==> config.mk <==
export PLATFORM = asap7
export DESIGN_NAME = fetch_ctrl
export DESIGN_NICKNAME = d
export VERILOG_FILES = /design/src/rtl/fetch_ctrl.sv
export SDC_FILE = /design/constraint.sdc
export NUM_CORES = 1
export LEC_CHECK = 0
export ABC_AREA = 1
export BUFFER_PORTS_ARGS = -buffer_cell BUFx4_ASAP7_75t_R
export CAP_MARGIN = 20
export CORE_MARGIN = 2
export CORE_UTILIZATION = 55
export CORNER = BC
export DETAILED_ROUTE_END_ITERATION = 8
export HOLD_SLACK_MARGIN = 12.0
export PLACE_DENSITY = 0.83
export SYNTH_ARGS = -nofsm -noshare
export SYNTH_HDL_FRONTEND = slang
export SYNTH_SLANG_ARGS = --single-unit
==> constraint.sdc <==
# times in ps, capacitances in fF
create_clock -name clk -period 270 [get_ports clk]
set_clock_uncertainty 10 [all_clocks]
set_input_delay 27 -clock clk [delete_from_list [all_inputs] [get_ports clk]]
set_output_delay 27 -clock clk [all_outputs]
set_load 2 [all_outputs]
==> src/rtl/fetch_ctrl.sv <==
// Instruction-fetch sequencer: issues word reads to instruction memory, strobes the IR on
// response, absorbs mid-fetch redirects by draining stale responses, and flags misaligned PCs.
module fetch_ctrl (
    input  logic        clk,
    input  logic        rst,
    input  logic        fetch_req,
    input  logic [31:0] pc_in,
    input  logic        redirect,
    input  logic [31:0] redirect_pc,
    output logic        imem_read,
    output logic [31:0] imem_address,
    input  logic        imem_resp,
    input  logic [31:0] imem_rdata,
    output logic        ir_load,
    output logic [31:0] ir_data,
    output logic        fetch_done,
    output logic        fetch_fault,
    output logic [31:0] fetch_count
);

    typedef enum logic [1:0] {IDLE, FETCH, DRAIN} state_t;

    state_t      state, state_d;
    logic [31:0] addr_q, addr_d;
    logic [31:0] next_q, next_d;
    logic [31:0] count_q;
    logic        fault_q, fault_d;
    logic        launch;
    logic [31:0] launch_pc;

    // NOTE: every combinational output gets a default first so no path leaves it unassigned (no latches).
    always_comb begin
        state_d   = state;
        addr_d    = addr_q;
        next_d    = next_q;
        fault_d   = 1'b0;
        ir_load   = 1'b0;
        launch    = 1'b0;
        launch_pc = redirect_pc;

        case (state)
            IDLE: begin
                if (fetch_req) begin
                    if (pc_in[1:0] == 2'b00) begin
                        addr_d  = pc_in;
                        state_d = FETCH;
                    end else begin
                        fault_d = 1'b1;
                    end
                end
            end
            FETCH: begin
                if (imem_resp && !redirect) begin
                    ir_load = 1'b1;
                    state_d = IDLE;
                end else if (imem_resp) begin
                    launch = 1'b1;
                end else if (redirect) begin
                    // The in-flight read cannot be withdrawn, so park the target until it returns.
                    next_d  = redirect_pc;
                    state_d = DRAIN;
                end
            end
            DRAIN: begin
                if (imem_resp) begin
                    launch    = 1'b1;
                    launch_pc = redirect ? redirect_pc : next_q;
                end else if (redirect) begin
                    next_d = redirect_pc;
                end
            end
            default: state_d = IDLE;
        endcase

        // A redirect target is checked for alignment only when it is about to be read.
        if (launch) begin
            if (launch_pc[1:0] == 2'b00) begin
                addr_d  = launch_pc;
                state_d = FETCH;
            end else begin
                fault_d = 1'b1;
                state_d = IDLE;
            end
        end
    end

    // NOTE: sequential state uses non-blocking assignments so all registers update together at the edge.
    always_ff @(posedge clk or posedge rst) begin
        if (rst) begin
            state   <= IDLE;
            addr_q  <= '0;
            next_q  <= '0;
            count_q <= '0;
            fault_q <= 1'b0;
        end else begin
            state   <= state_d;
            addr_q  <= addr_d;
            next_q  <= next_d;
            fault_q <= fault_d;
            if (ir_load) begin
                count_q <= count_q + 32'd1;
            end
        end
    end

    assign imem_read    = (state != IDLE);
    assign imem_address = addr_q;
    assign ir_data      = imem_rdata;
    assign fetch_done   = ir_load;
    assign fetch_fault  = fault_q;
    assign fetch_count  = count_q;

endmodule
==> flow_summary.ini, run 1 <==
[timing]
relSlewSlack_pct = 64.60
hold_slack_ps = 16.47
maxSlewViolCount = 0
fmax_mhz = 4033
finalHoldViolCount = 0
setup_viol_count_final = 0
setup_tns_ps = 0
post-route-min-period_ps = 248.0
fin_crit_sh_pct = 91.84
grt_setup_unrepaired = false
worst_slew_pin_slew_ps = 113.3

[clocking]
clk_latency_ps = 49
postCtsSetupBuffers = 0
cts_buffer_depth = 2
clock-sinks = 99
ctsRootBufferMaster = BUFx4
cts_buffers = 9
clkSlewWorstSetupHoldPaths_ps = 21
cts_resized = 0
cts_tree = done
postCtsHoldBufs = 166
htree_num_levels = 3

[placement]
io_buffers = 136
globalplace.congestion = 0.5686
dpl.hpwl_um = 1587

[synth]
synthCells = 762
ys_seq_area_share_pct = 39.06
synth_area_leader_cell = DFFASRHQNx1
syn_avg_cell_area_um2 = 0.1261
synth.top_cell.area_share_pct = 39.06
synth_seq_cells = 99
netlist_area_um2 = 96.08
synth_top_cells_by_area = DFFASRHQNx1 (39%), NOR2x1 (11%), NAND2x1 (10%), AO21x1 (8.6%), AND2x2 (6.6%)
synth_cell_types = 25
synth_warnings = 1

[detailed_routing]
dr_wl_m3_um = 1170
wire_per_inst_um = 1.864
dr.pass1.iters = 4
drt_iter0_markers = 140
wl_m2_um = 752
finalWirelength_um = 2282
drc_errors = 0
ant_nets = 0
route.m4.wl_um = 251
vias = 7683
avgViaCountPerCell = 6.277

[final_layout]
syn_to_final_growth_pct = 32.56
nFillCells = 773
drive_above_1_share_pct = 39.36
diodes = 0
final_cell_mix = BUFx2 (168), BUFx4 (145), NOR2x1 (125)
nets = 1224
layout_commonest_cell = BUFx2

[global_route]
grt_use_total_pct = 9.311
grt_max_degree = 46
grt_pass1_vias = 7331
grt_pass1_wl_um = 3636
overflow = 0

[worst_setup_path]
cp.depth = 8
max_stage_delay_ps = 66
cp_max_fo = 15
worstSetupEndpointType = register
r2r_cells = 8
worst_ep_arrival_time_ps = 274
crit_chain = NOR2x2 > NAND2x2 > NAND2x2 > OAI21x1 > AOI21x1 > BUFx6f > NAND2x1 > NAND2x1
crit_type = reg -> reg
crit_buf_inv = 1
cp.required_ps = 296
critPathSlowestCell = DFFASRHQNx1
start_kind = register
cp_top_family = simple AND/OR/NAND/NOR gates

[power_and_ir_drop]
ir_drop_mv = 4.559
p_per_area_nw_per_um2 = 14060
leakage_nw = 71.93

[floorplan]
start_util_pct = 56.50
num_io_pins = 201
die_area_um2 = 296.4
coreArea_um2 = 170.1
die_h_um = 17.22
die_w_um = 17.22
row_count = 48

[hold_path]
holdPathStages = 4
hold_class = in -> reg

[outcome]
status = complete, no violations

[flow_run]
cap_violations = 0
[synthesized netlist by cell type]
cell	number
OAI21x1	7
AO32x1	1
BUFx2	57
DFFASRHQNx1	99
INVx4	1
OA21x2	3
TIEHIx1	1
BUFx6f	5
INVx2	4
AND2x2	72
BUFx4f	1
NOR2x1	125
AND3x1	9
AO21x1	95
NOR2x2	3
AND4x1	2
NOR3x1	9
NAND3x1	6
INVx1	78
NAND2x2	7
XOR2x2	20
NAND2x1	113
BUFx3	2
OR4x1	2
AOI21x1	40
[layer usage]
layer / GRT usage [%] / part of all wire (%) / vias to the layer above
M7: 0 / 0 / -
M6: 0.1647 / 0.088 / 0
M5: 3.024 / 4.6 / 20
M4: 2.830 / 11 / 151
M3: 20.29 / 51 / 492
M2: 18.81 / 33 / 4077
M1: - / - / 2943
[metrics by stage]
stage	setup WS, ps	util (%)	instance area (um2)	power (mW)	std cells
2_1_floorplan	51.39	-	100.4	1.251	860
3_3_place_gp	34.45	66.77	113.5	1.410	1042
3_5_place_dp	28.57	66.77	113.5	1.419	1042
4_1_cts	20.95	74.90	127.4	1.789	1224
5_1_grt	14.39	74.90	127.4	1.846	1224
6_report	22.04	74.90	127.4	1.790	1224
[worst reg2reg max path: cells and delay by family, from the launching register on]
| kind | cells | stage delay (ps) |
|---|---|---|
| AND/OR/NAND/NOR | 5 | 84 |
| buffers and inverters | 1 | 32 |
| flip-flops | 1 | 66 |
| AO/OA/AOI/OAI | 2 | 43 |
[kinds of logic after synthesis]
| kind of cell | synth area share, % |
|---|---|
| AO/OA/AOI/OAI | 14.80 |
| XOR/XNOR | 3.338 |
| buffers and inverters | 9.272 |
| flip-flops | 39.06 |
| other | 0.04552 |
| AND/OR/NAND/NOR | 33.49 |
[report_power, final]
group	total, mW	leakage, nW	internal, mW	switching, mW
clock	0.326	1.33	0.138	0.188
combinational	0.714	59.6	0.386	0.328
sequential	0.750	11.0	0.645	0.105
total	1.79	71.9	1.17	0.621
[final cells by class]
| type | count | area [um2] | area share [%] |
|---|---|---|---|
| multi-input cells | 514 | 49.60 | 38.94 |
| tie cells | 99 | 4.330 | 3.400 |
| clock buffers | 13 | 1.473 | 1.156 |
| clock inverters | 3 | 0.2479 | 0.1946 |
| inverters | 83 | 3.747 | 2.942 |
| repair buffers | 317 | 27.64 | 21.70 |
| flip-flops and latches | 99 | 37.53 | 29.46 |
| well taps | 96 | 2.799 | 2.198 |
[flip-flops by register name (all words and copies together) (netlist names)]
| name | flops |
|---|---|
| next_q | 32 |
| state | 2 |
| fetch_count | 32 |
| fetch_fault | 1 |
| imem_address | 32 |
[path summary, 6_finish.rpt]
path                                 start                to  slack [ps]
setup / recovery                  state[1]  imem_address[18]          22
setup reg to reg                  state[1]  imem_address[18]          22
hold reg to reg            imem_address[1]   imem_address[1]          37
hold / removal                   imem_resp          state[1]          16
max in group asynchronous              rst   imem_address[8]         176
min in group asynchronous              rst        next_q[13]          20
Note: power is estimated with default switching activity, not from simulation.
==> run 2: changes to the inputs <==
- CORE_UTILIZATION: 55 -> 49
- PLACE_DENSITY: 0.83 -> 0.79
- clock period: 270 -> 210 ps (I/O delays scaled with it)
==> flow_summary.ini, run 2 (same netlist as run 1, synthesis figures left out) <==
[outcome]
status = complete, no violations

[hold_path]
hold_class = in -> reg

[worst_setup_path]
worstSetupEndpointType = register
worst_ep_arrival_time_ps = 236
cp.required_ps = 237
cp_max_fo = 20
crit_type = reg -> reg
start_kind = register

[floorplan]
die_w_um = 18.00
num_io_pins = 201
die_area_um2 = 324.1
start_util_pct = 50.08
die_h_um = 18.00
coreArea_um2 = 191.8
row_count = 51

[timing]
worst_slew_pin_slew_ps = 154.1
finalHoldViolCount = 0
grt_setup_unrepaired = true
relSlewSlack_pct = 51.83
setup_viol_count_final = 0
setup_tns_ps = 0
fin_crit_sh_pct = 99.39
post-route-min-period_ps = 208.7
fmax_mhz = 4791
maxSlewViolCount = 0
setup_ws_ps = 1.271

[power_and_ir_drop]
leakage_nw = 76.54
p_per_area_nw_per_um2 = 17860
ir_drop_mv = 5.979

[flow_run]
cap_violations = 0

[final_layout]
layout.cells.non_filler = 1270
final_area_um2 = 132.2
syn_to_final_growth_pct = 37.54
layout_commonest_cell = BUFx2
final_cell_mix = BUFx2 (171), BUFx4 (145), NOR2x1 (122)
diodes = 0
final_util_pct = 68.89
drive_above_1_share_pct = 41.87
nets = 1264

[clocking]
clock-sinks = 99
ctsRootBufferMaster = BUFx4
cts_buffers = 9
clkSlewWorstSetupHoldPaths_ps = 23
htree_num_levels = 3
cts_tree = done
cts_buffer_depth = 2
clk_latency_ps = 50

[placement]
globalplace.congestion = 0.5836
place_ws_ps = 4.013
dpl.hpwl_um = 1688
dpl_cell_area_um2 = 116.6
io_buffers = 136
place_inst = 1076

[global_route]
grt_pass1_vias = 7414
overflow = 0
grt_pass1_wl_um = 3707
grt_use_total_pct = 8.809
grt_max_degree = 57

[detailed_routing]
drc_errors = 0
avgViaCountPerCell = 6.186
finalWirelength_um = 2358
dr.pass1.iters = 3
wire_per_inst_um = 1.857
drt_iter0_markers = 137
vias = 7856
ant_nets = 0
-- run 2: cell type report --
| type | count | area (um2) |
|---|---|---|
| clock inverters | 4 | 0.3645 |
| repair buffers | 357 | 31.89 |
| well taps | 102 | 2.974 |
| tie cells | 99 | 4.330 |
| inverters | 83 | 3.762 |
| clock buffers | 12 | 1.502 |
| multi-input cells | 514 | 49.81 |
| flip-flops and latches | 99 | 37.53 |
| fillers | 970 | 59.69 |
-- run 2: worst max-delay path: stages, from the launching register on --
cell         delay (ps)
DFFASRHQNx1          53
BUFx3                21
BUFx3                15
AND3x2               26
BUFx6f               20
AND2x2               17
BUFx2                13
AOI21x1               7
NAND2x1               9
-- run 2: power by group --
group / switching, mW / internal (mW) / leakage (nW)
clock: 0.250 / 0.191 / 1.49
combinational: 0.434 / 0.524 / 64.0
sequential: 0.131 / 0.829 / 11.0
-- run 2: path summary, 6_finish.rpt --
| check | startpoint | slack [ps] | endpoint | cells after the start |
|---|---|---|---|---|
| worst max-delay path | state[0] | 1 | imem_address[19] | 8 |
| worst min-delay path | redirect_pc[21] | 13 | imem_address[21] | 6 |
| worst max register to register | state[0] | 1 | imem_address[19] | 8 |
| worst min register to register | imem_address[1] | 36 | imem_address[1] | 2 |
| max in group asynchronous | rst | 149 | fetch_count[5] | 5 |
| min in group asynchronous | rst | 16 | imem_address[21] | 5 |
-- run 2: repair_timing --
item                                    CTS  global route
endpoints found under the setup margin    3            36
hold buffers                            170             1
resized for setup                         1            17
setup buffers                             1             5
gates cloned                              0             1
pin swaps                                 1            28
hold endpoints to repair                 80             1
-- run 2: per-stage QoR --
step	hold WS, ps	total power [mW]
after floorplan	17.22	1.605
after global placement	28.70	1.835
after detailed placement	28.80	1.845
after CTS	12.05	2.346
after global routing	12.22	2.433
final	13.19	2.360
-- run 2: layer usage --
layer / track usage, % / wire, um / vias up
M1: - / - / 3023
M2: 18.33 / 769 / 4141
M3: 18.37 / 1171 / 519
M4: 3.294 / 302 / 157
M5: 2.806 / 112 / 16
M6: 0.1896 / 2 / 0
M7: 0 / 0 / -
==> run 3: changes to the inputs <==
- BUFFER_PORTS_ARGS: -buffer_cell BUFx4_ASAP7_75t_R -> unset
- CORE_UTILIZATION: 49 -> 58
- DONT_BUFFER_PORTS: unset -> 1
==> flow_summary.ini, run 3 (same netlist as run 1, synthesis figures left out) <==
[final_layout]
final_util_pct = 79.31
layout_commonest_cell = BUFx2
final_cell_mix = BUFx2 (293), NOR2x1 (121), NAND2x1 (111)
diodes = 0
area.sequential_um2 = 37.53
nets = 1257
nFillCells = 706
syn_to_final_growth_pct = 34.05
multi_input_area_um2 = 50.11
drive_above_1_share_pct = 41.95
final_area_um2 = 128.8

[detailed_routing]
dr.pass1.iters = 4
vias = 8354
drc_errors = 0
ant_nets = 0
drt_iter0_markers = 224
wire_per_inst_um = 2.186
finalWirelength_um = 2744
avgViaCountPerCell = 6.657

[clocking]
cts_buffer_depth = 2
ctsRootBufferMaster = BUFx4
cts_buffers = 9
htree_num_levels = 3
clkSlewWorstSetupHoldPaths_ps = 23
clk_latency_ps = 51
cts_tree = done
clock-sinks = 99

[placement]
dpl.hpwl_um = 1622
globalplace.congestion = 0.5861
place_ws_ps = -4.812
io_buffers = 0
dpl_cell_area_um2 = 101.6

[worst_setup_path]
crit_chain = BUFx3 > BUFx3 > AND2x2 > AND3x1 > BUFx3 > AND2x2 > AOI21x1 > NAND2x1
cp_max_fo = 16
worstSetupEndpointType = register
r2r_cells = 8
critPathSlowestCell = DFFASRHQNx1
worst_ep_arrival_time_ps = 240
cp_common_cell = BUFx3
max_stage_delay_ps = 52
crit_type = reg -> reg
start_kind = register
cp.required_ps = 236

[timing]
maxSlewViolCount = 0
fmax_mhz = 4677
grt_setup_unrepaired = true
fin_crit_sh_pct = 101.8
post-route-min-period_ps = 213.8
worst_slew_pin_slew_ps = 133.0
finalHoldViolCount = 0
setup_ws_ps = -3.820
relSlewSlack_pct = 58.42
setup_viol_count_final = 15

[hold_path]
holdPathStages = 6
hold_class = in -> reg

[global_route]
grt_max_degree = 69
overflow = 0
grt_use_total_pct = 10.25
grt_pass1_wl_um = 3763
grt_pass1_vias = 7190

[floorplan]
die_area_um2 = 284.6
die_h_um = 16.87
row_count = 47
die_w_um = 16.87
start_util_pct = 59.16
coreArea_um2 = 162.4
num_io_pins = 201

[power_and_ir_drop]
p_per_area_nw_per_um2 = 18290
ir_drop_mv = 6.658
leakage_nw = 73.00

[outcome]
status = complete, but fails checks
violations = negative setup slack

[flow_run]
cap_violations = 0
==> run 3: worst max-delay path, delay by kind of cell (launching register included) <==
| kind | cells | cell delay (ps) |
|---|---|---|
| AOI/OAI and AO/OA | 1 | 9 |
| DFF | 1 | 52 |
| buffers and inverters | 3 | 57 |
| and+or+nand+nor | 4 | 69 |
==> run 3: what timing repair did <==
item,in CTS,in global routing
setup buffers,10,5
gates cloned,4,3
endpoints found under the setup margin,40,44
gates resized for setup,18,32
hold buffers,193,99
pin swaps,4,28
hold endpoints to repair,172,61
==> run 3: where the power goes <==
part | total, mW | leakage, nW | internal (mW) | switching (mW)
combinational | 0.933 | 60.4 | 0.474 | 0.458
clock | 0.458 | 1.53 | 0.207 | 0.250
sequential | 0.965 | 11.0 | 0.829 | 0.136
total | 2.36 | 73.0 | 1.51 | 0.844
==> run 3: path summary, 6_finish.rpt <==
kind | startpoint | endpoint | slack [ps]
worst min register to register | fetch_count[12] | fetch_count[12] | 39
worst max register to register | state[1] | imem_address[23] | -4
max in group asynchronous | rst | next_q[11] | 112
worst min-delay path | redirect_pc[8] | imem_address[8] | 13
min in group asynchronous | rst | next_q[27] | 19
worst max-delay path | state[1] | imem_address[23] | -4
==> run 3: final cells by class <==
cell class                      count  area share [%]
Tap cell                           94           2.128
Clock inverter                      2          0.1472
Multi-Input combinational cell    514           38.91
Sequential cell                    99           29.14
Timing Repair Buffer              350           22.06
Clock buffer                       14           1.324
Inverter                           83           2.932
Tie cell                           99           3.362
==> run 3: metal layers <==
metal  track usage, %  wire (um)  vias up
M2              20.06        796     4416
M7                  0          0        -
M6            0.08709          1        0
M4              4.645        406      164
M3              21.71       1380      754
M5              3.424        159       12
M1                  -          -     3008
==> run 3: per-stage QoR <==
stage               TNS (ps)  hold WS (ps)  power (mW)  instances
detailed placement    -88.41         15.57       1.653        925
CTS                        0        -8.663       2.243       1148
global route          -125.5         12.54       2.417       1255
finish                -14.53         13.12       2.355       1255
floorplan             -1.544         17.22       1.605        860
global placement           0         15.16       1.638        925
